==> src/rtl/data_mem_responder.sv <==
`timescale 1ns/1ps
// data_mem_responder: word memory behind a req/ready handshake with WAIT wait states; flags misaligned/out-of-range accesses
// Ports: clk, reset (async active-low); req/we/addr/wdata request side; ready/rdata/err one-cycle registered response; busy from acceptance through RESP.
module data_mem_responder #(
    parameter int n     = 16,
    parameter int DEPTH = 256,
    parameter int WAIT  = 2
) (
    input  logic         clk,
    input  logic         reset,
    input  logic         req,
    input  logic         we,
    input  logic [n-1:0] addr,
    input  logic [n-1:0] wdata,
    output logic         ready,
    output logic [n-1:0] rdata,
    output logic         err,
    output logic         busy
);
    localparam int IW = (DEPTH > 1) ? $clog2(DEPTH) : 1;
    typedef enum logic [1:0] {S_IDLE, S_WAIT, S_RESP} state_t;
    state_t         state_q, state_d;
    logic [3:0]     cnt_q, cnt_d;
    logic           we_q;
    logic [n-1:0]   addr_q, wdata_q;
    logic [n-1:0]   mem [DEPTH];
    logic           acc, go_resp, a_we, fault, commit;
    logic [n-1:0]   a_addr, a_wdata;
    logic [IW-1:0]  idx;
    assign acc     = (state_q != S_WAIT) && req;
    // with no wait states the access is performed on the acceptance edge itself, so use the live inputs
    assign go_resp = (WAIT == 0) ? acc : (state_q == S_WAIT && cnt_q == 4'd0);
    assign a_we    = (WAIT == 0) ? we    : we_q;
    assign a_addr  = (WAIT == 0) ? addr  : addr_q;
    assign a_wdata = (WAIT == 0) ? wdata : wdata_q;
    assign idx     = a_addr[IW:1];
    assign fault   = a_addr[0] || ({1'b0, a_addr[n-1:1]} >= n'(DEPTH));
    assign commit  = go_resp && a_we && !fault;
    always_comb begin
        state_d = state_q;
        cnt_d   = cnt_q;
        if (go_resp) state_d = S_RESP;
        else if (acc) begin
            state_d = S_WAIT;
            cnt_d   = 4'(WAIT - 1);
        end
        else if (state_q == S_WAIT) cnt_d = cnt_q - 4'd1;
        else if (state_q == S_RESP) state_d = S_IDLE;
    end
    // memory array is deliberately left out of the reset branch so contents survive reset
    always_ff @(posedge clk or negedge reset) begin
        if (!reset) begin
            state_q <= S_IDLE;
            cnt_q   <= '0;
            we_q    <= 1'b0;
            addr_q  <= '0;
            wdata_q <= '0;
            ready   <= 1'b0;
            rdata   <= '0;
            err     <= 1'b0;
            busy    <= 1'b0;
        end else begin
            state_q <= state_d;
            cnt_q   <= cnt_d;
            if (acc) begin
                we_q    <= we;
                addr_q  <= addr;
                wdata_q <= wdata;
            end
            if (commit) mem[idx] <= a_wdata;
            ready <= go_resp;
            rdata <= (go_resp && !a_we && !fault) ? mem[idx] : '0;
            err   <= go_resp && fault;
            busy  <= state_d != S_IDLE;
        end
    end
endmodule
==> config.mk <==
export PLATFORM = ihp-sg13g2
export DESIGN_NAME = data_mem_responder
export DESIGN_NICKNAME = d
export VERILOG_FILES = /design/src/rtl/data_mem_responder.sv
export SDC_FILE = /design/constraint.sdc
export NUM_CORES = 2
export LEC_CHECK = 0
export ABC_AREA = 0
export BUFFER_PORTS_ARGS = -buffer_cell sg13g2_buf_4
export CAP_MARGIN = 20
export CELL_PAD_IN_SITES_DETAIL_PLACEMENT = 1
export CELL_PAD_IN_SITES_GLOBAL_PLACEMENT = 1
export CORE_MARGIN = 22
export CORE_UTILIZATION = 45
export DETAILED_ROUTE_END_ITERATION = 10
export GPL_TIMING_DRIVEN = 0
export PLACE_DENSITY = 0.67
export SETUP_SLACK_MARGIN = 0.4
export SYNTH_ARGS = -nofsm -noshare
export SYNTH_HDL_FRONTEND = slang
export SYNTH_SLANG_ARGS = --single-unit
==> constraint.sdc <==
create_clock -name clk -period 2 [get_ports clk]
set_input_delay 0.4 -clock clk [delete_from_list [all_inputs] [get_ports clk]]
set_output_delay 0.4 -clock clk [all_outputs]
set_load 0.005 [all_outputs]
Word level (Yosys, flattened, before mapping). Memory sizes are Yosys's and may differ from the RTL's. Cells that the tools add are included.

$add $sub $neg: 1. Multiply operators: 0. Div/mod/pow operators: 0. $lt $le $gt $ge: 1. Equality and inequality tests: 3. Shift operators: 0. Multiplexer cells: 9. Bitwise operators: 1. Reductions and logical operators: 15.

Operators by type and width (number): 2-to-1 mux 16 bit (1); greater-or-equal comparator 15 x 9 -> 1 bit (second input constant) (1); logical AND 1 bit (8); 2-to-1 mux 2 bit (4); 2-to-1 mux 4 bit (2); zero test 4 bit (1); nonzero test 2 bit (2); subtractor 4 x 1 -> 4 bit (second input constant) (1); == test 2 x 1 -> 1 bit (second input constant) (1); == test 2 bit (second input constant) (1); zero test 1 bit (2); 2-to-1 mux 1 bit (2); inequality test 2 x 1 -> 1 bit (second input constant) (1); AND reduction 2 bit (1); logical OR 1 bit (1); NOT 1 bit (1).

Flip-flop bits (word level): 58. Bits in latches: 0. RAM bits: 4096. ROM bits: 0. Input port bits: 36. Output and inout bits: 19. Logic and storage cells: 40. Memories: 1.

Memories: mem (words 256, bits a word 16, rd ports 1, clocked after memory_dff 0, wr ports 1, line 26) `logic [n-1:0] mem [DEPTH];`.

Depth between registers and ports, before layout.
Depth after elaboration: 7. Gate-level depth with buffers: 15. Depth with buffers taken out: 7.

Least setup slack after synthesis. Ideal clock, no wire load.

Kind: flip-flop to flip-flop. Start point: register state_q[1]. End point: memory mem[80][10]. Library setup time: 0.118 ns. Data arrival time: 1.583 ns. Data required time: 1.882 ns. Slack: 0.299 ns. Cell stages (with the launch flop): 16. Buffers on the path: 8. Clock period less this slack: 1.701 ns. Cells stage by stage: dfrbpq_1 > nand2b_1 > buf_4 > or3_1 > buf_4 > nor4_2 > nand3_1 > buf_4 > buf_16 > nor3_2 > buf_8 > buf_16 > nand2_2 > buf_8 > buf_16 > mux2_1.

Cells in the longest elaborated chain, start to end: 7.

RTL lines: start, declared (line 22) `state_t state_q, state_d;`; start signal, assigned (line 63) `state_q <= state_d;`; == test 2 x 1 -> 1 bit (line 32) `assign go_resp = (WAIT == 0) ? acc : (state_q == S_WAIT && cnt_q == 4'd0);`; logical AND 1 bit (line 32); logical AND 1 bit (2 in a row) (line 38) `assign commit = go_resp && a_we && !fault;`; 2-to-1 mux 1 bit (line 70) `if (commit) mem[idx] <= a_wdata;`; logical AND 1 bit (implied by the code) (line 70); 2-to-1 mux 1 bit (implied by the code) (line 70); end, declared (line 26).

Every way passes these cells.

Final worst setup path.
Start point: register addr_q[7], in the netlist a_addr[7]. End point: register rdata[15].

Cells in the longest elaborated chain, start to end: 5. Elaborated cells on any way between the ends: 6. Those cells by class: 1 x order compare; 1 x mux; 3 x reduce/logical; 1 x memory.

RTL lines: start, declared (line 25) `logic [n-1:0] addr_q, wdata_q;`; start signal, assigned (line 67) `addr_q <= addr;`; parallel branches: the longest is 4 deep, another holds memory (256 x 16 bit); 2-to-1 mux 16 bit * (line 72) `rdata <= (go_resp && !a_we && !fault) ? mem[idx] : '0;`; end signal, assigned (line 72); end, declared (line 16) `output logic [n-1:0] rdata,`.

Every way passes the cells marked *. A chain may end at the register's enable or synchronous reset.

==> impl_metrics.yaml <==
global_routing:
  grt_max_degree: 17
  grt_pass1_wl_um: 1900000
  grt-busiest-layer: "Metal2"
  metal3_usage_pct: 37.6
  metal4_usage_pct: 6.47
  grt_use_total_pct: 22.5
  antenna_found_initial: 103
  grt_use_metal2_pct: 44.9
  gr-total-overflow: 0
  grt_pass1_vias: 131000
clocking:
  clock-root-buffer: "buf_16"
  htree_num_levels: 7
  clk_pin_slew_ns: 0.03
  clockBufferDepth: 5
  cts_tree: "done"
  cts-buffers-inserted: 717
  clock_sinks: 4154
  clock_latency_ns: 0.60
synth:
  ys_seq_elements: 4154
  yosys-top-cells-area: "dfrbpq_1 (57%), mux2_1 (22%), mux4_1 (12%)"
  netlist_area_um2: 355000
  synthMuxAreaShare_pct: 33.8
  synth-xor-area-share_pct: 0
  synth_seq_area_share_pct: 57.3
  synth_comb_area_leader: "multiplexers"
  synth_compound_area_share_pct: 1.14
  yosys_warnings: 1
  synth_top_area_share_pct: 57.3
  avgSynthCellArea_um2: 29.1
  synthCells: 12200
  synthSimpleGateAreaFrac_pct: 2.04
  synth.largest_area_cell: "dfrbpq_1"
  synth_cell_types: 34
worst_setup_path:
  cp_max_fo: 8
  rr_worst_depth: 11
  end_kind: "flip-flop"
  start_kind: "flip-flop"
  timing.rr.start: "a_addr[7]"
  crit_type: "flip-flop to flip-flop"
  reg2reg_to: "rdata[15]"
  cp_data_arrival_time_ns: 4.22
  r2r_slack_ns: -1.80
  required_ns: 2.42
  crit_path_start: "a_addr[7]"
sta:
  whs_ns: 0.302
  fin_crit_ns: 3.80
  skew_ns: 0.0344
  hold_violations: 0
  fmax_ghz: 0.263
  drv_fanout: 15
  layout_setup_ws_ns: -1.80
  rsz0062_at_grt: "true"
  timing.final.crit_share_pct: 190
  setup_viol: 4109
  tightest_slew_ns: 1.17
  slew_violations: 0
  relSlewSlack_pct: 53.5
layout:
  final_cells: 18800
  layout-drive-gt1-share_pct: 14.2
  area_delta_synth_final_pct: 27.0
  final_nets: 18700
  fillers: 42200
  final_core_util_pct: 57.4
power_and_ir_drop:
  power.leakage_nw: 23300
  powerDensity_nw_per_um2: 702
  vdd_drop_max_uv: 30500
die:
  dieWidth_um: 932
  fp.dieH_um: 932
  fp-row-count: 234
  initial_utilization_pct: 45.2
  taps: 0
  ioPinCount: 55
  die_area_um2: 869000
  fp.coreArea_um2: 785000
placed_design:
  io_buffers: 53
  dp_hpwl_um: 1290000
  gp_congestion: 0.594
  dp_cells: 17700
outcome:
  violations: "fanout limit, setup timing"
  status: "complete, but fails checks"
route:
  wirelength_um: 1570000
  wire_per_inst_um: 83.6
  antenna_left: 0
  drt_iter0_markers: 16200
  dr.pass1.iters: 5
  via_per_inst: 7.31
  vias: 137000
  drc: 0
min_path:
  hold_start: "req"
  min_path_type: "input pin to flip-flop"
  min_path_cells: 5
  min_to: "cnt_q[1]"
run:
  cap_violations: 0
metrics by stage:
stage	power, mW	setup WS [ns]	instance area, um2	setup TNS, ns
after global placement	206	-3.17	389000	-3243.73
final	316	-1.80	451000	-2620.13
after floorplan	155	0.303	388000	0
after detailed placement	222	-4.60	403000	-5635.15
after CTS	309	-1.76	445000	-3252.58
after global routing	318	-1.77	451000	-2955.00
flip-flops by register name (all words and copies together), names as in the netlist:
register / count
err: 1
rdata: 16
cnt_q: 4
busy: 1
state_q: 2
a_we: 1
mem: 4096
a_wdata: 16
a_addr: 16
ready: 1
area by class of cell:
type,instances,area [um2],share of cell area (%)
Buffer,1471,28300,6.28
Clock buffer,726,32900,7.30
Sequential cell,4154,204000,45.1
Multi-Input combinational cell,6563,131000,29.2
Timing Repair Buffer,1648,24200,5.37
Inverter,12,78.0,0.0173
Tie cell,4096,29700,6.59
Antenna cell,100,544,0.121
worst max-delay path, stage by stage, from the launching register on:
cell and delay (ns):
dfrbpq_1 0.17, buf_2 0.10, buf_2 0.19, buf_1 0.60, nand2_1 0.13, buf_1 0.38, nor2_1 0.13, buf_1 0.58
nand4_1 0.79, nand4_1 0.21, nor4_2 0.16, a21oi_2 0.17
where the power goes:
group	internal (mW)	switching (mW)
Clock	52.9	28.5
Combinational	44.5	77.1
Sequential	113	0.140
how the worst max path moves through the flow:
stage	to	depth (start not counted)	slack (ns)
after CTS	rdata[0]	18	-1.76
after floorplan	mem[80][10]	15	0.30
after detailed placement	rdata[12]	18	-4.60
final	rdata[15]	11	-1.80
after global placement	rdata[12]	12	-3.17
after global routing	rdata[12]	18	-1.77
logic make-up (layout without fill, tap and decap cells):
logic type / after synthesis / after routing
AOI/OAI and AO/OA: 385 / 385
buffers and inverters: 1483 / 3857
DFF: 4154 / 4154
muxes: 5388 / 5388
other: 1 / 4196
and+or+nand+nor: 790 / 790
routing by layer:
metal | routed length (um) | vias up
Metal5 | 42600 | -
Metal4 | 172000 | 1006
Metal3 | 717000 | 8028
Metal2 | 638000 | 69600
Metal1 | - | 58600
cell usage in the layout, fill, tap and decap left out, types with 6 or more instances in the layout:
cell,count
and4_1,10
buf_1,1419
inv_1,9
nand2_2,184
tiehi,4096
dfrbpq_1,4150
a22oi_1,154
mux2_2,6
and3_1,9
or2_1,11
nor2_2,14
nor4_2,9
nand4_1,17
nand2_1,185
o21ai_1,112
nor2_1,73
a21oi_2,21
a21oi_1,47
antennanp,100
nor4_1,14
a221oi_1,44
dlygate4sd3_1,34
nand2b_1,82
nor3_2,13
buf_2,192
buf_8,690
and2_1,27
mux2_1,4276
nand3_1,71
nor3_1,36
buf_16,1125
nor2b_1,17
mux4_1,1106
buf_4,385
timing repair:
item,4_1_cts,5_1_grt
setup buffers,99,158
hold buffers,34,0
endpoints found under the setup margin,4124,4133
pin swaps,89,80
hold endpoints to repair,38,0
resized for setup,1095,435
synthesized netlist by cell type (all sizes together):
library cell,count
a21o,7
and3,9
dfrbpq,4154
a22oi,154
mux4,1106
nand3,71
and2,28
nand4,17
inv,12
or3,5
and4,12
nor4,23
nand2,369
o21ai,112
nand2b,83
a221oi,44
or4,5
buf,1471
mux2,4282
nor2,87
a21oi,68
nor3,49
nor2b,17
or2,11
tiehi,1
nand3b,4
No activity file was read; power rests on OpenSTA's default activity.
